[config.mk]
export PLATFORM = ihp-sg13g2
export DESIGN_NAME = dm_port_arbiter_flat
export DESIGN_NICKNAME = d
export VERILOG_FILES = /design/src/rtl/dm_port_arbiter_if.sv /design/src/rtl/dm_port_arbiter.sv /design/src/flat_wrapper.sv
export SDC_FILE = /design/constraint.sdc
export NUM_CORES = 1
export LEC_CHECK = 0
export ABC_CLOCK_PERIOD_IN_PS = 4000
export BUFFER_PORTS_ARGS = -buffer_cell sg13g2_buf_2
export CAP_MARGIN = 0
export CELL_PAD_IN_SITES_DETAIL_PLACEMENT = 2
export CELL_PAD_IN_SITES_GLOBAL_PLACEMENT = 2
export CORE_AREA = 17 17 148 151
export DETAILED_ROUTE_END_ITERATION = 8
export DIE_AREA = 0 0 165 168
export PLACE_DENSITY_LB_ADDON = 0.15
export SLEW_MARGIN = 20
export SYNTH_ARGS = -nofsm -noshare
export SYNTH_HDL_FRONTEND = slang
export SYNTH_SLANG_ARGS = --single-unit
export TNS_END_PERCENT = 5
[constraint.sdc]
create_clock -name clk -period 4 [get_ports clk]
set_input_delay 1.2 -clock clk [delete_from_list [all_inputs] [get_ports clk]]
set_output_delay 1.2 -clock clk [all_outputs]
set_load 0.005 [all_outputs]
[src/rtl/dm_port_arbiter_if.sv]
// Bundle of CPU, debug and data-memory signals around the dm port arbiter.
// master: the arbiter's view; slave: the surrounding pipeline/debug/memory view.
interface dm_port_arbiter_if #(
  parameter int unsigned AW = 7,
  parameter int unsigned DW = 32
);
  // CPU MEM-stage side
  logic          cpu_rd;
  logic          cpu_wr;
  logic [AW-1:0] cpu_addr;
  logic [DW-1:0] cpu_wdata;
  logic [DW-1:0] cpu_rdata;
  logic          cpu_stall;
  // Debug/loader side
  logic          dbg_req;
  logic          dbg_we;
  logic [AW-1:0] dbg_addr;
  logic [DW-1:0] dbg_wdata;
  logic          dbg_gnt;
  logic          dbg_rvalid;
  logic [DW-1:0] dbg_rdata;
  // Data-memory side
  logic [AW-1:0] mem_addr;
  logic          mem_rd;
  logic          mem_wr;
  logic [DW-1:0] mem_wdata;
  logic [DW-1:0] mem_rdata;

  modport master (
    input  cpu_rd, cpu_wr, cpu_addr, cpu_wdata,
    output cpu_rdata, cpu_stall,
    input  dbg_req, dbg_we, dbg_addr, dbg_wdata,
    output dbg_gnt, dbg_rvalid, dbg_rdata,
    output mem_addr, mem_rd, mem_wr, mem_wdata,
    input  mem_rdata
  );

  modport slave (
    output cpu_rd, cpu_wr, cpu_addr, cpu_wdata,
    input  cpu_rdata, cpu_stall,
    output dbg_req, dbg_we, dbg_addr, dbg_wdata,
    input  dbg_gnt, dbg_rvalid, dbg_rdata,
    input  mem_addr, mem_rd, mem_wr, mem_wdata,
    output mem_rdata
  );
endinterface

[src/rtl/dm_port_arbiter.sv]
// Shares the single data-memory port between the CPU MEM stage and a debug
// port. CPU has priority; a debug request that waits MAX_WAIT cycles behind
// CPU traffic is given a forced burst of up to DBG_BURST beats, during which
// the pipeline is stalled if the CPU wants the port.
module dm_port_arbiter #(
  parameter int unsigned AW        = 7,
  parameter int unsigned DW        = 32,
  parameter int unsigned MAX_WAIT  = 4,
  parameter int unsigned DBG_BURST = 4
) (
  input logic                clk,
  input logic                reset,
  dm_port_arbiter_if.master  bus
);

  localparam int unsigned WaitW = (MAX_WAIT > 1) ? $clog2(MAX_WAIT) : 1;
  localparam int unsigned BeatW = (DBG_BURST > 1) ? $clog2(DBG_BURST) : 1;
  localparam logic [WaitW-1:0] WaitLast = WaitW'(MAX_WAIT - 1);
  localparam logic [BeatW-1:0] BeatLast = BeatW'(DBG_BURST - 1);

  typedef enum logic [0:0] {StCpu, StDbg} state_e;

  state_e           state_q, state_d;
  logic [WaitW-1:0] wait_q, wait_d;
  logic [BeatW-1:0] beat_q, beat_d;
  logic             rvalid_q, rvalid_d;
  logic [DW-1:0]    rdata_q, rdata_d;

  logic          cpu_act;
  logic          cpu_own;
  logic          dbg_own;
  logic          dbg_gnt;
  logic          cpu_stall;
  logic [AW-1:0] mem_addr;
  logic          mem_rd;
  logic          mem_wr;
  logic [DW-1:0] mem_wdata;

  assign cpu_act = bus.cpu_rd | bus.cpu_wr;

  // Ownership decision, starvation counters and burst tracking.
  always_comb begin
    state_d   = state_q;
    wait_d    = wait_q;
    beat_d    = beat_q;
    cpu_own   = 1'b0;
    dbg_own   = 1'b0;
    dbg_gnt   = 1'b0;
    cpu_stall = 1'b0;
    // During reset nobody owns the port and no grant/stall is signalled.
    if (!reset) begin
      unique case (state_q)
        StCpu: begin
          if (cpu_act) begin
            cpu_own = 1'b1;
            if (bus.dbg_req) begin
              if (wait_q == WaitLast) begin
                state_d = StDbg;
                wait_d  = '0;
              end else begin
                wait_d = wait_q + WaitW'(1);
              end
            end else begin
              wait_d = '0;
            end
          end else if (bus.dbg_req) begin
            dbg_own = 1'b1;
            dbg_gnt = 1'b1;
            wait_d  = '0;
          end else begin
            wait_d = '0;
          end
        end
        StDbg: begin
          if (bus.dbg_req) begin
            dbg_own   = 1'b1;
            dbg_gnt   = 1'b1;
            cpu_stall = cpu_act;
            if (beat_q == BeatLast) begin
              state_d = StCpu;
              beat_d  = '0;
            end else begin
              beat_d = beat_q + BeatW'(1);
            end
          end else begin
            // Burst abandoned early: hand the port straight back to the CPU.
            cpu_own = 1'b1;
            state_d = StCpu;
            beat_d  = '0;
          end
        end
        default: state_d = StCpu;
      endcase
    end
  end

  // Port mux; with no owner the address follows the CPU and strobes are low.
  always_comb begin
    mem_addr  = bus.cpu_addr;
    mem_rd    = 1'b0;
    mem_wr    = 1'b0;
    mem_wdata = bus.cpu_wdata;
    if (dbg_own) begin
      mem_addr  = bus.dbg_addr;
      mem_rd    = ~bus.dbg_we;
      mem_wr    = bus.dbg_we;
      mem_wdata = bus.dbg_wdata;
    end else if (cpu_own) begin
      mem_rd = bus.cpu_rd;
      mem_wr = bus.cpu_wr;
    end
  end

  // Debug read return: capture memory data at the granted read beat.
  always_comb begin
    rvalid_d = dbg_gnt & ~bus.dbg_we;
    rdata_d  = rdata_q;
    if (rvalid_d) begin
      rdata_d = bus.mem_rdata;
    end
  end

  // State and return registers with synchronous reset.
  always_ff @(posedge clk) begin
    if (reset) begin
      state_q  <= StCpu;
      wait_q   <= '0;
      beat_q   <= '0;
      rvalid_q <= 1'b0;
      rdata_q  <= '0;
    end else begin
      state_q  <= state_d;
      wait_q   <= wait_d;
      beat_q   <= beat_d;
      rvalid_q <= rvalid_d;
      rdata_q  <= rdata_d;
    end
  end

  assign bus.cpu_rdata  = bus.mem_rdata;
  assign bus.cpu_stall  = cpu_stall;
  assign bus.dbg_gnt    = dbg_gnt;
  assign bus.dbg_rvalid = rvalid_q;
  assign bus.dbg_rdata  = rdata_q;
  assign bus.mem_addr   = mem_addr;
  assign bus.mem_rd     = mem_rd;
  assign bus.mem_wr     = mem_wr;
  assign bus.mem_wdata  = mem_wdata;

endmodule
[src/flat_wrapper.sv]
// flat-port wrapper written by rule: the top's interface ports become plain ports
module dm_port_arbiter_flat 
#(
  parameter int unsigned AW        = 7,
  parameter int unsigned DW        = 32,
  parameter int unsigned MAX_WAIT  = 4,
  parameter int unsigned DBG_BURST = 4
)
  (clk, reset, bus_cpu_rd, bus_cpu_wr, bus_cpu_addr, bus_cpu_wdata, bus_cpu_rdata, bus_cpu_stall, bus_dbg_req, bus_dbg_we, bus_dbg_addr, bus_dbg_wdata, bus_dbg_gnt, bus_dbg_rvalid, bus_dbg_rdata, bus_mem_addr, bus_mem_rd, bus_mem_wr, bus_mem_wdata, bus_mem_rdata);
  dm_port_arbiter_if #(.AW(AW), .DW(DW)) bus_i ();
  input logic clk;
  input logic reset;
  input wire logic [$bits(bus_i.cpu_rd)-1:0] bus_cpu_rd;
  input wire logic [$bits(bus_i.cpu_wr)-1:0] bus_cpu_wr;
  input wire logic [$bits(bus_i.cpu_addr)-1:0] bus_cpu_addr;
  input wire logic [$bits(bus_i.cpu_wdata)-1:0] bus_cpu_wdata;
  output wire logic [$bits(bus_i.cpu_rdata)-1:0] bus_cpu_rdata;
  output wire logic [$bits(bus_i.cpu_stall)-1:0] bus_cpu_stall;
  input wire logic [$bits(bus_i.dbg_req)-1:0] bus_dbg_req;
  input wire logic [$bits(bus_i.dbg_we)-1:0] bus_dbg_we;
  input wire logic [$bits(bus_i.dbg_addr)-1:0] bus_dbg_addr;
  input wire logic [$bits(bus_i.dbg_wdata)-1:0] bus_dbg_wdata;
  output wire logic [$bits(bus_i.dbg_gnt)-1:0] bus_dbg_gnt;
  output wire logic [$bits(bus_i.dbg_rvalid)-1:0] bus_dbg_rvalid;
  output wire logic [$bits(bus_i.dbg_rdata)-1:0] bus_dbg_rdata;
  output wire logic [$bits(bus_i.mem_addr)-1:0] bus_mem_addr;
  output wire logic [$bits(bus_i.mem_rd)-1:0] bus_mem_rd;
  output wire logic [$bits(bus_i.mem_wr)-1:0] bus_mem_wr;
  output wire logic [$bits(bus_i.mem_wdata)-1:0] bus_mem_wdata;
  input wire logic [$bits(bus_i.mem_rdata)-1:0] bus_mem_rdata;
  assign bus_i.cpu_rd = bus_cpu_rd;
  assign bus_i.cpu_wr = bus_cpu_wr;
  assign bus_i.cpu_addr = bus_cpu_addr;
  assign bus_i.cpu_wdata = bus_cpu_wdata;
  assign bus_cpu_rdata = bus_i.cpu_rdata;
  assign bus_cpu_stall = bus_i.cpu_stall;
  assign bus_i.dbg_req = bus_dbg_req;
  assign bus_i.dbg_we = bus_dbg_we;
  assign bus_i.dbg_addr = bus_dbg_addr;
  assign bus_i.dbg_wdata = bus_dbg_wdata;
  assign bus_dbg_gnt = bus_i.dbg_gnt;
  assign bus_dbg_rvalid = bus_i.dbg_rvalid;
  assign bus_dbg_rdata = bus_i.dbg_rdata;
  assign bus_mem_addr = bus_i.mem_addr;
  assign bus_mem_rd = bus_i.mem_rd;
  assign bus_mem_wr = bus_i.mem_wr;
  assign bus_mem_wdata = bus_i.mem_wdata;
  assign bus_i.mem_rdata = bus_mem_rdata;
  dm_port_arbiter #(.AW(AW), .DW(DW), .MAX_WAIT(MAX_WAIT), .DBG_BURST(DBG_BURST)) u_core (.clk(clk), .reset(reset), .bus(bus_i));
endmodule
[ihp-sg13g2_excerpts/config.mk]
# From ihp-sg13g2/config.mk (excerpt)
# The design's config.mk overrides what is set with ?=.
export DONT_USE_CELLS += \
sg13g2_lgcp_1 \
sg13g2_sighold \
sg13g2_slgcp_1 \
sg13g2_dfrbp_2
export CORE_MARGIN ?= 17.5
export PLACE_DENSITY ?= 0.65
export MIN_ROUTING_LAYER    ?= Metal2
export MAX_ROUTING_LAYER    ?= Metal5
[ihp-sg13g2_excerpts/tech.lef]
# From ihp-sg13g2/lef/sg13g2_tech.lef (excerpt)
LAYER Metal1
  TYPE ROUTING ;
  DIRECTION HORIZONTAL ;
  PITCH 0.42 ;
  WIDTH 0.16 ;
END Metal1
LAYER Metal2
  TYPE ROUTING ;
  DIRECTION VERTICAL ;
  PITCH 0.48 ;
  WIDTH 0.20 ;
END Metal2
LAYER Metal3
  TYPE ROUTING ;
  DIRECTION HORIZONTAL ;
  PITCH 0.42 ;
  WIDTH 0.20 ;
END Metal3
LAYER Metal4
  TYPE ROUTING ;
  DIRECTION VERTICAL ;
  PITCH 0.48 ;
  WIDTH 0.20 ;
END Metal4
LAYER Metal5
  TYPE ROUTING ;
  DIRECTION HORIZONTAL ;
  PITCH 0.42 ;
  WIDTH 0.20 ;
END Metal5
# From ihp-sg13g2/lef/sg13g2_stdcell.lef (excerpt)
SITE CoreSite
  CLASS CORE ;
  SIZE 0.48 BY 3.78 ;
END CoreSite
[ihp-sg13g2_excerpts/setRC.tcl]
# From ihp-sg13g2/setRC.tcl (excerpt)
# kohm/um and pF/um, for estimates until the routed wires are extracted.
set_layer_rc -layer Metal2 -resistance 2.53519E-03 -capacitance 1.69121E-04
set_layer_rc -layer Metal3 -resistance 1.54329E-03 -capacitance 1.82832E-04
set_layer_rc -layer Metal4 -resistance 6.31424E-04 -capacitance 1.66454E-04
set_layer_rc -layer Metal5 -resistance 6.84051E-04 -capacitance 8.57431E-05
set_wire_rc -signal -resistance 2.07259E-03 -capacitance 1.73072E-04
set_wire_rc -clock -resistance 2.48603E-03 -capacitance 1.44812E-04
[ihp-sg13g2_excerpts/cells.lib]
/* An excerpt, not the whole library; the values are those that the flow read. It holds, for a
   selection of cell families, the type with the most total area after synthesis (run 1). Some cells
   of the worst setup path after layout (run 1) are included. Some of that path's arcs have their
   delay table, in full. Other cells, attributes and tables are omitted. */
/* ihp-sg13g2/lib/sg13g2_stdcell_typ_1p20V_25C.lib */
library (sg13g2_stdcell_typ_1p20V_25C) {
  delay_model : table_lookup;
  capacitive_load_unit (1,pf);
  leakage_power_unit : "1pW";
  time_unit : "1ns";
  voltage_unit : "1V";
  input_threshold_pct_fall : 50;
  input_threshold_pct_rise : 50;
  nom_temperature : 25;
  nom_voltage : 1.2;
  output_threshold_pct_fall : 50;
  output_threshold_pct_rise : 50;
  slew_lower_threshold_pct_fall : 20;
  slew_lower_threshold_pct_rise : 20;
  slew_upper_threshold_pct_fall : 80;
  slew_upper_threshold_pct_rise : 80;
  operating_conditions (sg13g2_stdcell_typ_1p20V_25C) {
    process : 1;
    temperature : 25;
    voltage : 1.2;
  }
  lu_table_template (TIMING_DELAY_7x7ds1) {
    variable_1 : input_net_transition;
    variable_2 : total_output_net_capacitance;
  }
  cell (sg13g2_buf_2) {
    area : 9.072;
    pin (X) {
      direction : "output";
      function : "A";
      timing () {
        related_pin : "A";
        timing_sense : positive_unate;
        timing_type : combinational;
        cell_fall (TIMING_DELAY_7x7ds1) {
          index_1 ("0.0186, 0.0966, 0.174, 0.3294, 0.6408, 1.263, 2.5074");
          index_2 ("0.001, 0.0468, 0.078, 0.1296, 0.216, 0.36, 0.6");
          values ( \
            "0.0610477, 0.122568, 0.157706, 0.215185, 0.311077, 0.470558, 0.736255", \
            "0.0973287, 0.160149, 0.195372, 0.252816, 0.348678, 0.508213, 0.773823", \
            "0.121182, 0.185907, 0.221283, 0.278717, 0.374545, 0.533945, 0.799671", \
            "0.154834, 0.224317, 0.259635, 0.317004, 0.4127, 0.572011, 0.837483", \
            "0.200369, 0.278554, 0.314848, 0.371552, 0.466412, 0.625818, 0.890958", \
            "0.25536, 0.348347, 0.386094, 0.442896, 0.537948, 0.696205, 0.961124", \
            "0.323575, 0.436744, 0.478766, 0.539276, 0.635419, 0.794093, 1.05872" \
          );
        }
      }
    }
    pin (A) {
      direction : "input";
      capacitance : 0.00261926;
    }
  }
  cell (sg13g2_dfrbpq_1) {
    area : 48.9888;
    cell_leakage_power : 510.516;
    pin (Q) {
      direction : "output";
      function : "IQ";
    }
    pin (CLK) {
      direction : "input";
      capacitance : 0.00276968;
    }
    pin (D) {
      direction : "input";
      capacitance : 0.00141962;
    }
    pin (RESET_B) {
      direction : "input";
      capacitance : 0.00508666;
    }
    ff (IQ,IQN) {
      clear : "RESET_B'";
      clocked_on : "CLK";
      next_state : "D";
    }
  }
  cell (sg13g2_mux2_1) {
    area : 18.144;
    cell_leakage_power : 246.339;
    pin (X) {
      direction : "output";
      function : "(!S*A0)+(S*A1)";
    }
    pin (A0) {
      direction : "input";
      capacitance : 0.00278055;
    }
    pin (A1) {
      direction : "input";
      capacitance : 0.00288461;
    }
    pin (S) {
      direction : "input";
      capacitance : 0.00505031;
    }
  }
  cell (sg13g2_nor2_1) {
    area : 7.2576;
    pin (Y) {
      direction : "output";
      function : "!(A+B)";
      timing () {
        related_pin : "B";
        timing_sense : negative_unate;
        timing_type : combinational;
        cell_fall (TIMING_DELAY_7x7ds1) {
          index_1 ("0.0186, 0.0966, 0.174, 0.3294, 0.6408, 1.263, 2.5074");
          index_2 ("0.001, 0.0234, 0.039, 0.0648, 0.108, 0.18, 0.3");
          values ( \
            "0.0219387, 0.0737406, 0.108211, 0.165142, 0.260506, 0.419373, 0.68405", \
            "0.0431965, 0.119781, 0.157191, 0.215366, 0.310773, 0.469518, 0.734276", \
            "0.0545436, 0.154157, 0.198188, 0.261703, 0.359724, 0.518755, 0.783124", \
            "0.0688692, 0.205559, 0.262306, 0.339533, 0.449556, 0.615191, 0.880689", \
            "0.0873237, 0.280785, 0.358076, 0.459941, 0.597672, 0.790102, 1.0737", \
            "0.10902, 0.384406, 0.495475, 0.63532, 0.822689, 1.06863, 1.40788", \
            "0.131103, 0.515321, 0.67762, 0.882984, 1.14255, 1.48329, 1.92656" \
          );
        }
      }
    }
    pin (A) {
      direction : "input";
      capacitance : 0.00304068;
    }
    pin (B) {
      direction : "input";
      capacitance : 0.00291906;
    }
  }
  cell (sg13g2_nor2b_1) {
    area : 9.072;
    cell_leakage_power : 130.258;
    pin (Y) {
      direction : "output";
      function : "!(A+!B_N)";
    }
    pin (A) {
      direction : "input";
      capacitance : 0.00292348;
    }
    pin (B_N) {
      direction : "input";
      capacitance : 0.00226593;
    }
  }
}
=== After elaboration in Yosys (flattened, before gate mapping) ===
Index checks and enable logic that the tools add are counted.

* Bitwise operators: 4
* Muxes and demuxes: 28
* Add/subtract/negate cells: 2
* Equal/unequal tests: 2

{| class="wikitable"
|+ Operators with widths
! operator !! number
|-
| $mux W32 || 1
|-
| $mux W1 || 18
|-
| $mux W2 || 5
|-
| $mux W7 || 1
|-
| $pmux W1 S2 || 3
|-
| $add A2 B1 Y2 const B || 2
|-
| $eq A2 B2 Y1 const B || 2
|-
| $not A1 Y1 || 2
|-
| $and A1 B1 Y1 || 1
|-
| $or A1 B1 Y1 || 1
|}

* Output and inout bits: 108
* Register bits after elaboration: 38
* Input port bits: 116
* Word-level logic and storage cells: 41

=== Logic depth before layout (Yosys ltp) ===
Gate-level depths: netlist (run 1).

* Depth in word-level cells: 6
* Gate-level depth with buffers: 7
* Gate-level depth less buffers: 4

=== Least setup slack after synthesis (run 1) ===
OpenSTA, ideal clock, no wires.

* Kind: in2out
* Start point: in reset
* End point: out bus_mem_addr[0]
* Arrival time: 1.784 ns
* Data required time: 2.800 ns
* Slack: 1.016 ns
* Path buffers: 3
* Stages: 6
* Cells stage by stage: buf_2 nor2b_1 o21ai_1 buf_4 buf_2 mux2_1

* Cells in the longest elaborated chain, start to end: 2

{| class="wikitable"
|+ RTL lines
! element !! line !! source
|-
| start: declaration || flat_wrapper.sv:12 || <nowiki>input logic reset;</nowiki>
|-
| $mux W1 || dm_port_arbiter.sv:51 || <nowiki>if (!reset) begin</nowiki>
|-
| $mux W7 || dm_port_arbiter.sv:103 || <nowiki>if (dbg_own) begin</nowiki>
|-
| end: declaration || flat_wrapper.sv:26 || <nowiki>output wire logic [$bits(bus_i.mem_addr)-1:0] bus_mem_addr;</nowiki>
|}

No other way between the ends.

=== Final worst setup path (run 1) ===
* Start point: in bus_cpu_rd
* End point: out bus_mem_wdata[23]

* Cells in the longest elaborated chain, start to end: 5

{| class="wikitable"
|+ RTL lines
! element !! line !! source
|-
| start: declaration || flat_wrapper.sv:13 || <nowiki>input wire logic [$bits(bus_i.cpu_rd)-1:0] bus_cpu_rd;</nowiki>
|-
| $or A1 B1 Y1 || dm_port_arbiter.sv:39 || <nowiki>assign cpu_act = bus.cpu_rd | bus.cpu_wr;</nowiki>
|-
| $mux W1 || dm_port_arbiter.sv:54 || <nowiki>if (cpu_act) begin</nowiki>
|-
| $pmux W1 S2 || dm_port_arbiter.sv:52 || <nowiki>unique case (state_q)</nowiki>
|-
| $mux W1 || dm_port_arbiter.sv:51 ||
|-
| $mux W32 || dm_port_arbiter.sv:103 ||
|-
| end: declaration || flat_wrapper.sv:29 || <nowiki>output wire logic [$bits(bus_i.mem_wdata)-1:0] bus_mem_wdata;</nowiki>
|}

No other way between the ends.

=== Use of the excerpt's cells after synthesis (run 1) ===
{| class="wikitable"
|+ Instances and area
! cell !! number !! total area (um^2)
|-
| dfrbpq_1 || 38 || 1861.6
|-
| mux2_1 || 71 || 1288.2
|-
| nor2b_1 || 33 || 299.4
|-
| buf_2 || 5 || 45.4
|-
| nor2_1 || 3 || 21.8
|-
| other types (16) || 72 || 644.1
|-
| all cells || 222 || 4160.4
|}

=== Worst setup path after layout (run 1), arc by arc ===
With extracted wires. A load is pins plus wire; the timer also models wire resistance, so a delay can differ from the table's value at that load.

* Kind: in2out
* Arrival at the input port: 1.2000 ns

{| class="wikitable"
|+ Arcs
! cell !! pins !! edges !! wire delay to the input (ns) !! input transition (ns) !! output load (pF) !! cell delay (ns) !! output arrival (ns)
|-
| buf_2 || A->X || rise->rise || 0.0001 || 0.0002 || 0.0210 || 0.0775 || 1.2776
|-
| nor2_1 || B->Y || rise->fall || 0.0004 || 0.0519 || 0.0086 || 0.0520 || 1.3300
|-
| o21ai_1 || A2->Y || fall->rise || 0.0001 || 0.0388 || 0.0371 || 0.3197 || 1.6498
|-
| buf_2 || A->X || rise->rise || 0.0006 || 0.3863 || 0.0428 || 0.2330 || 1.8835
|-
| buf_1 || A->X || rise->rise || 0.0006 || 0.1029 || 0.0331 || 0.1780 || 2.0620
|-
| mux2_1 || S->X || rise->fall || 0.0002 || 0.1407 || 0.0082 || 0.2051 || 2.2674
|-
| buf_2 || A->X || fall->fall || 0.0001 || 0.0480 || 0.0100 || 0.0868 || 2.3543
|}

* Arrival time: 2.3544 ns
* Data required time: 2.8000 ns
* Slack: 0.4456 ns

==> results of run 1 <==
## report_power, final
| part | internal, W | switching (W) |
|---|---|---|
| clock network | 0.0000839 | 0.0000882 |
| logic | 0.0000764 | 0.0000500 |
| registers | 0.000523 | 0.00000238 |
| total | 0.000683 | 0.000141 |
## state kept, by name, indices dropped and copies added, names as in the netlist
signal	count
u_core.bus.dbg_rvalid	1
u_core.bus.dbg_rdata	32
u_core.state_q	1
u_core.wait_q	2
u_core.beat_q	2
## kinds of logic after synthesis
logic type	after synthesis	share of synthesized area, %
AOI/OAI and AO/OA	12	2.79
buffers and inverters	50	10.1
DFF	38	44.7
muxes	71	31.0
other	1	0.174
and+or+nand+nor	50	11.2
## routing by layer
layer | track usage [%] | part of all wire [%] | wire length [um] | up-vias
Metal3 | 13.0 | 59 | 8310 | 2
Metal2 | 12.7 | 41 | 5790 | 975
Metal1 | - | - | - | 1197
Metal4 | 0 | 0 | 0 | 0
Metal5 | 0 | 0 | 0 | -
## final cells by class
class,instances,area (um^2)
Inverter,4,21.8
Sequential cell,38,1860
Fill cell,1181,10500
Tie cell,38,276
Multi-Input combinational cell,133,1870
Timing Repair Buffer,241,2160
Clock buffer,9,131
Clock inverter,2,10.9
## through the flow
step                std cells  hold slack (ns)  setup slack (ns)  util (%)
floorplan                 259            0.289              1.02         -
global placement          454            0.310             0.481      36.9
detailed placement        454            0.320             0.411      36.9
CTS                       465            0.328             0.406      37.7
global route              465            0.351             0.322      37.7
finish                    465            0.325             0.446      37.7
## final timing paths
check	end	slack (ns)
worst max-delay path	bus_mem_wdata[23]	0.45
worst min-delay path	u_core.wait_q[1]$_SDFFE_PP0N_	0.33
worst max register to register	u_core.bus.dbg_rdata[1]$_SDFFE_PP0P_	2.19
worst min register to register	u_core.wait_q[1]$_SDFFE_PP0N_	0.33
## critical path, delay by kind of cell
kind	cells	cell delay, ns
compound gates	1	0.32
mux	1	0.21
simple gates	1	0.05
buf+inv	4	0.58
## cells in the final DEF, fill, tap and decap left out, drive strengths merged
| cell | synthesis | routed |
|---|---|---|
| a21oi | 6 | 6 |
| nand2b | 3 | 3 |
| dfrbpq | 38 | 38 |
| nor2b | 33 | 33 |
| o21ai | 4 | 4 |
| inv | 4 | 6 |
| nor2 | 4 | 4 |
| nand2 | 2 | 2 |
| nand3b | 2 | 2 |
| or4 | 2 | 2 |
| buf | 46 | 250 |
| nand4 | 1 | 1 |
| mux2 | 71 | 71 |
| nand3 | 1 | 1 |
| nor3 | 2 | 2 |
| tiehi | 1 | 38 |
| a21o | 2 | 2 |
==> impl_results.md, run 1 <==
- Status: completed
- Root buf cell: buf_4
- RR Startpoint: u_core.state_q$_SDFF_PP0_
- Clk pin slew, worst setup/hold paths: 0.04 ns
- I/O Buffers: 223
- GP Congestion: 0.567
- Detailed router's first-iteration violation count: 60
- Cell with the most instances after synthesis: mux2_1
- Sequential share of the synthesized area: 44.7%
- First-pass DRT Iterations: 4
- Pwr dens: around 130 mW/mm^2
- Vias in the first global route: ~2.6k
- Syn Inst Count: 222
- CTS tree: built
- Die ar.: ~0.028 mm^2
- Normalized max-slew margin: 84.6%
- Setup Viol. Count Final: 0
- Pleak: 673 nW
- Top-area cell type share of the netlist area: 44.7%
- Post-Layout Inst Area: 0.00633 mm^2
- GRT Resource Usage Total: 6.45%
- Slew Limit Fails: 0
- Rows: 34
- Grt ovf: 0
- Initial antenna violation count: 0
- Initial Util: 24.8%
- Setup TNS: 0 ns
- Main flop type after synthesis: dfrbpq_1
- Arrival time at the worst endpoint: 2.35 ns
- Post_cts resized: 0
- Final Routed Wirelength: 14100 um
- Hold WC Path Type: flip-flop to flip-flop
- Die Wd: 165 um
- Setup clock skew after layout: roughly 0.0035 ns
- CTS max path bufs: 2
- Total CTS buffers: 9
- Final routed DRC violation total: 0
- Synth Register Bits: 38
- Fin nets: 581
- Setup Crit Path Kind: input pin to primary output
- DP HPWL: 12500 um
- Clock Sinks: 38
- Area of the mapped netlist: 0.00416 mm^2
- Cell mode on critical path: buf_2
- DR vias/cell: 4.68
- R2R depth: 7
- Mapped Avg Cell Area: 18.7 um^2
- Antenna cells: 0
- Netlist cell types: 21
- Routed Antenna Nets: 0
- CP peak stage delay: 0.32 ns
- Top cells by area, synth: dfrbpq_1 45%, mux2_1 31%, nor2b_1 7.2%, buf_1 6.5%, buf_8 1.7%
- Tap cells: 0
- Unrepaired setup endpoints after global routing: no
- Min-delay src: u_core.wait_q[1]$_SDFFE_PP0N_
- Chip Height: 168 um
- Fraction of layout cells with a size suffix above 1: 50.5%
- Fmax: 0.281 GHz
- First-pass GRT wire length: roughly 19000 um
- Worst vdd ir: 1.11 mV
- Total number of vias: 2174
- Area of the core: 0.0168 mm^2
- Cell taking the most area after synthesis: dfrbpq_1
- Worst Setup End Kind: primary output
- Worst-Skew Late Latency: approximately 0.23 ns
- Tmin final: 3.55 ns
- Hold depth: 2
- Post-CTS Setup Repair Bufs: 0
- CP max stage cell: o21ai_1
- Area Overhead vs Synth: 52.1%
- Total of warnings raised by yosys: 1
- Worst setup path startpoint: bus_cpu_rd
- Worst-margin pin slew: 0.386 ns
- Drt wl/cell: roughly 30 um
- Final period util: approximately nine tenths
- Required @ worst endpoint: 2.80 ns
- Hold Vio Cnt, Final: 0
- Number of max-cap violations: 0
- Hold_buf cts: 0
- Worst Path Max Fanout: 8
- Synth top cells by count: 71 x mux2_1, 38 x dfrbpq_1, 37 x buf_1, 33 x nor2b_1, 6 x a21oi_1
- IO Pins: ~220
- Placed cell area: approximately 0.0062 mm^2
- CP Cell Sequence: buf_2 -> nor2_1 -> o21ai_1 -> buf_2 -> buf_1 -> mux2_1 -> buf_2
- Clock H-tree levels: 3
- Pin count of the biggest net entering global routing: 9
- Max-fanout violation count: 0
- Overall power consumption: 0.000825 W
- CP startpoint kind: input pin
Note: power is estimated with default switching activity, not from simulation.
==> run 2: changes to the inputs <==
Settings changed: BUFFER_PORTS_ARGS -buffer_cell sg13g2_buf_2 to -buffer_cell sg13g2_buf_1.
==> run 2 against run 1 <==
  * Clock power about the same
  * Sequential power barely moved
  * Register-to-register slack improved by 0.07 ns
  * Utilization shrank 2.4 points
  * Fmax grew 0.21%
  * Design area is 6.4% lower
  * Combinational power decreased by 17%
  * Die area unchanged
  * Sequential share of layout area rose by 2.0 points
  * Cell count did not move
  * Clock skew is essentially flat
  * Non-clock buffer count did not move
  * Critical endpoint is now bus_mem_wdata[4]
==> impl_results.md, run 2 (same netlist as run 1, synthesis figures left out) <==
- Detailed router's first-iteration violation count: 81 (was 60)
- Grt ovf: 0 (unchanged)
- Post_cts resized: 0 (unchanged)
- Required @ worst endpoint: 2.80 ns (about the same)
- Max FFs per register: 32 (unchanged)
- Clock H-tree levels: 3 (unchanged)
- DR vias/cell: 4.69 (was 4.68)
- Hold WC Path Type: flip-flop to flip-flop (unchanged)
- Non-filler cells, final: 465 (unchanged)
- Routed Antenna Nets: 0 (unchanged)
- Setup Viol. Count Final: 0 (unchanged)
- IO Pins: 224 (unchanged)
- Vias in the first global route: 2575 (was 2571)
- Arrival time at the worst endpoint: 2.35 ns (about the same)
- Fmax: 0.282 GHz (was 0.281 GHz)
- Area Overhead vs Synth: 42.4% (was 52.1%)
- Fillcell total: 1209 (was 1181)
- Commonest non-fill, non-tap cell in the layout: buf_1 (was buf_2)
- Initial antenna violation count: 0 (unchanged)
- Wire length on Metal2: 5800 um (was 5790 um)
- Metal4 Wirelength: 5 um (was 0 um)
- GRT Resource Usage Total: 6.42% (was 6.45%)
- Clk pin slew, worst setup/hold paths: 0.04 ns (about the same)
- Drt wl/cell: 29.6 um (was 30.3 um)
- First-pass GRT wire length: 19500 um (was 19400 um)
- Total number of vias: 2182 (was 2174)
- Unrepaired setup endpoints after global routing: no (unchanged)
- Max-fanout violation count: 0 (unchanged)
- Root buf cell: buf_4 (unchanged)
- Worst vdd ir: 1.25 mV (was 1.11 mV)
- Most frequent cells in the layout: 239 x buf_1, 71 x mux2_1, 38 x dfrbpq_1, 38 x tiehi, 33 x nor2b_1 (was 225 x buf_2, 71 x mux2_1, 38 x dfrbpq_1, 38 x tiehi, 33 x nor2b_1)
- Final Routed Wirelength: 13800 um (was 14100 um)
- Pleak: 684 nW (was 673 nW)
- Total CTS buffers: 9 (unchanged)
- Normalized max-slew margin: 86.9% (was 84.6%)
- Worst Setup End Kind: primary output (unchanged)
- Wire length on Metal3: 7980 um (was 8310 um)
- Post-CTS Setup Repair Bufs: 0 (unchanged)
- Pin count of the biggest net entering global routing: 9 (unchanged)
- Hold_buf cts: 0 (unchanged)
- GP Congestion: 0.568 (was 0.567)
- Fin nets: 581 (unchanged)
- Placed Cells: 454 (unchanged)
- DP HPWL: 12300 um (was 12500 um)
- Area of the multi-input gates: 0.00187 mm^2 (unchanged)
- Setup Crit Path Kind: input pin to primary output (unchanged)
- Tmin final: 3.55 ns (about the same)
- Worst-margin pin slew: 0.329 ns (was 0.386 ns)
- Rows: 34 (unchanged)
- Setup TNS: 0 ns (unchanged)
- Number of max-cap violations: 0 (unchanged)
- Die ar.: 0.0277 mm^2 (unchanged)
- CP startpoint kind: input pin (unchanged)
- Setup clock skew after layout: 0.00301 ns (was 0.00348 ns)
- Initial Util: 24.8% (unchanged)
- Pwr dens: 135 mW/mm^2 (was 130 mW/mm^2)
- Worst-Skew Late Latency: 0.22 ns (was 0.23 ns)
- Tap cells: 0 (unchanged)
- Slew Limit Fails: 0 (unchanged)
- I/O Buffers: 223 (unchanged)
- Clock Sinks: 38 (unchanged)
- Worst Path Max Fanout: 8 (unchanged)
- Area of the core: 0.0168 mm^2 (unchanged)
- CTS tree: built (unchanged)
- Fraction of layout cells with a size suffix above 1: 2.58% (was 50.5%)
- Final routed DRC violation total: 0 (unchanged)
- Chip Height: 168 um (unchanged)
- Hold Vio Cnt, Final: 0 (unchanged)
- Final period util: 88.7% (was 88.9%)
- Antenna cells: 0 (unchanged)
- First-pass DRT Iterations: 4 (unchanged)
- Status: completed (unchanged)
- Die Wd: 165 um (unchanged)
- CTS max path bufs: 2 (unchanged)
- Register area: 0.00186 mm^2 (unchanged)
[run 2: cell count changes in the layout (fill, tap and decap cells not counted)]
cell   before  now
buf_1      16  239
buf_2     225    2
[run 2: cell type report]
cell class	instances	area share, %
tie	38	4.66
timing repair buffer	241	29.6
sequential	38	31.4
inverter	4	0.368
clock inverter	2	0.184
clock buffer	9	2.21
multi-input combinational	133	31.6
[run 2: path summary, 6_finish.rpt]
kind | slack [ns] | to | from | cells past startpoint
setup / recovery | 0.45 | bus_mem_wdata[4] | bus_cpu_rd | 7
setup reg to reg | 2.26 | u_core.bus.dbg_rdata[1]$_SDFFE_PP0P_ | u_core.state_q$_SDFF_PP0_ | 7
hold / removal | 0.32 | u_core.wait_q[1]$_SDFFE_PP0N_ | u_core.wait_q[1]$_SDFFE_PP0N_ | 2
hold reg to reg | 0.32 | u_core.wait_q[1]$_SDFFE_PP0N_ | u_core.wait_q[1]$_SDFFE_PP0N_ | 2
[run 2: metrics by stage]
stage / power [W] / setup slack, ns / hold WS, ns / area, um^2 / utilization [%]
finish: 0.000802 / 0.453 / 0.319 / 5920 / 35.3
global route: 0.000840 / 0.283 / 0.352 / 5920 / 35.3
CTS: 0.000814 / 0.423 / 0.327 / 5920 / 35.3
detailed placement: 0.000637 / 0.424 / 0.315 / 5780 / 34.5
global placement: 0.000635 / 0.481 / 0.316 / 5780 / 34.5
floorplan: 0.000580 / 1.02 / 0.289 / 4430 / -
[run 2: critical path, cell delays in order]
cell,delay [ns]
buf_1,0.09
nor2_1,0.06
o21ai_1,0.28
buf_1,0.19
buf_1,0.23
mux2_1,0.21
buf_1,0.09
[run 2: report_power, final]
group / internal (W) / switching [W]
logic: 0.0000553 / 0.0000484
registers: 0.000523 / 0.00000230
clock network: 0.0000840 / 0.0000883
[run 2: routing by layer]
layer / global-route usage [%] / vias up / share of wire, %
Metal5: 0 / - / 0
Metal4: 0 / 0 / 0.036
Metal3: 12.4 / 4 / 58
Metal2: 13.3 / 978 / 42
Metal1: - / 1200 / -
==> run 3: changes to the inputs <==
Settings changed: CTS_BUF_LIST set to sg13g2_buf_8.
==> run 3 against run 2 <==
  * Utilization rose by 0.49 points
  * Hold slack got worse by 0.0041 ns
  * Cell count did not move
  * Routed wire length barely moved
  * Highest routed layer unchanged
  * Register-to-register slack got worse by 0.02 ns
  * Design area rose by 1.4%
  * Critical path type unchanged
  * Sequential power barely moved
  * Sequential share of layout area fell by 0.43 points
==> impl_results.md, run 3 (same netlist as run 1, synthesis figures left out) <==
- Required @ worst endpoint: 2.80 ns (about the same)
- Worst-margin pin slew: 0.329 ns (about the same)
- Worst vdd ir: 2.43 mV (was 1.25 mV)
- DR vias/cell: 4.68 (was 4.69)
- Placed cell area: 0.00578 mm^2 (unchanged)
- Setup Crit Path Kind: input pin to primary output (unchanged)
- Cell mode on critical path: buf_1 (unchanged)
- Tap cells: 0 (unchanged)
- CTS tree: built (unchanged)
- Most frequent cells in the layout: 239 x buf_1, 71 x mux2_1, 38 x dfrbpq_1, 38 x tiehi, 33 x nor2b_1 (unchanged)
- Pwr dens: 150 mW/mm^2 (was 135 mW/mm^2)
- Unrepaired setup endpoints after global routing: no (unchanged)
- Total number of vias: 2176 (was 2182)
- Root buf cell: buf_8 (was buf_4)
- Pin count of the biggest net entering global routing: 9 (unchanged)
- Drt wl/cell: 29.6 um (about the same)
- Setup TNS: 0 ns (unchanged)
- CP max stage cell: o21ai_1 (unchanged)
- Status: completed (unchanged)
- Fmax: 0.282 GHz (about the same)
- First-pass DRT Iterations: 4 (unchanged)
- Post-Layout Inst Area: 0.00601 mm^2 (was 0.00592 mm^2)
- Detailed router's first-iteration violation count: 81 (unchanged)
- Max-fanout violation count: 0 (unchanged)
- Hold WC Path Type: flip-flop to flip-flop (unchanged)
- Antenna cells: 0 (unchanged)
- Final Routed Wirelength: 13800 um (about the same)
- Hold_buf cts: 0 (unchanged)
- Worst-Skew Late Latency: 0.17 ns (was 0.22 ns)
- CP startpoint kind: input pin (unchanged)
- Commonest non-fill, non-tap cell in the layout: buf_1 (unchanged)
- Rows: 34 (unchanged)
- CP Cell Sequence: buf_1 -> nor2_1 -> o21ai_1 -> buf_1 -> buf_1 -> mux2_1 -> buf_1 (unchanged)
- Routed Antenna Nets: 0 (unchanged)
- Die Wd: 165 um (unchanged)
- Area of the core: 0.0168 mm^2 (unchanged)
- Pleak: 683 nW (was 684 nW)
- Number of max-cap violations: 0 (unchanged)
- Clock Sinks: 38 (unchanged)
- Total CTS buffers: 9 (unchanged)
- Fraction of layout cells with a size suffix above 1: 2.58% (unchanged)
- Worst Path Max Fanout: 8 (unchanged)
- Arrival time at the worst endpoint: 2.35 ns (about the same)
- CP peak stage delay: 0.28 ns (about the same)
- CTS max path bufs: 2 (unchanged)
- Post_cts resized: 0 (unchanged)
- Fillcell total: 1202 (was 1209)
- Clock H-tree levels: 3 (unchanged)
- Final routed DRC violation total: 0 (unchanged)
- DP HPWL: 12300 um (unchanged)
- Max FFs per register: 32 (unchanged)
- Final design utilization: 35.8% (was 35.3%)
- Tmin final: 3.55 ns (about the same)
- Setup clock skew after layout: 0.00176 ns (was 0.00301 ns)
- Clk pin slew, worst setup/hold paths: 0.03 ns (was 0.04 ns)
- Slew Limit Fails: 0 (unchanged)
- Grt ovf: 0 (unchanged)
- Hold Vio Cnt, Final: 0 (unchanged)
- First-pass GRT wire length: 19500 um (unchanged)
- GRT Resource Usage Total: 6.46% (was 6.42%)
- I/O Buffers: 223 (unchanged)
- Initial Util: 24.8% (unchanged)
- Fin nets: 581 (unchanged)
- IO Pins: 224 (unchanged)
- Setup Viol. Count Final: 0 (unchanged)
- Vias in the first global route: 2565 (was 2575)
- Worst Setup End Kind: primary output (unchanged)
- Normalized max-slew margin: 86.9% (about the same)
- Initial antenna violation count: 0 (unchanged)
- Chip Height: 168 um (unchanged)
- Area Overhead vs Synth: 44.4% (was 42.4%)
- GP Congestion: 0.568 (unchanged)
- Post-CTS Setup Repair Bufs: 0 (unchanged)
- Final period util: 88.7% (about the same)
- Die ar.: 0.0277 mm^2 (unchanged)
-- run 3: area by class of cell --
type | instances | area (um^2) | share of cell area [%]
Multi-Input combinational cell | 133 | 1870 | 31.1
Sequential cell | 38 | 1860 | 31.0
Timing Repair Buffer | 241 | 1750 | 29.2
Clock buffer | 9 | 212 | 3.53
Clock inverter | 2 | 10.9 | 0.181
Tie cell | 38 | 276 | 4.59
Inverter | 4 | 21.8 | 0.363
-- run 3: per-stage QoR --
stage | hold WS, ns | instances | worst slack [ns] | power (W)
floorplan | 0.289 | 259 | 1.02 | 0.000580
global placement | 0.316 | 454 | 0.481 | 0.000635
detailed placement | 0.315 | 454 | 0.424 | 0.000637
CTS | 0.322 | 465 | 0.423 | 0.000912
global route | 0.346 | 465 | 0.283 | 0.000940
finish | 0.315 | 465 | 0.452 | 0.000900
-- run 3: metal layers --
| layer | vias to the layer above | GRT usage [%] | wire length [um] |
|---|---|---|---|
| Metal1 | 1201 | - | - |
| Metal3 | 8 | 12.5 | 7990 |
| Metal5 | - | 0 | 0 |
| Metal2 | 967 | 13.3 | 5740 |
| Metal4 | 0 | 0 | 52 |
-- run 3: where the power goes --
group          internal [W]  total [W]  switching [W]
logic             0.0000553   0.000104      0.0000484
registers          0.000525   0.000527     0.00000231
clock network      0.000166   0.000269       0.000102
total              0.000747   0.000900       0.000153
-- run 3: worst paths after layout --
kind | from | endpoint | slack (ns) | cells after the start
max | bus_cpu_rd | bus_mem_wdata[4] | 0.45 | 7
min | u_core.wait_q[1]$_SDFFE_PP0N_ | u_core.wait_q[1]$_SDFFE_PP0N_ | 0.32 | 2
max reg2reg | u_core.state_q$_SDFF_PP0_ | u_core.bus.dbg_rdata[1]$_SDFFE_PP0P_ | 2.24 | 7
min reg2reg | u_core.wait_q[1]$_SDFFE_PP0N_ | u_core.wait_q[1]$_SDFFE_PP0N_ | 0.32 | 2
-- run 3: critical path, delay by kind of cell --
kind | cells | cell delay, ns
AO/OA/AOI/OAI | 1 | 0.28
buffers and inverters | 4 | 0.60
multiplexers | 1 | 0.21
AND/OR/NAND/NOR | 1 | 0.06
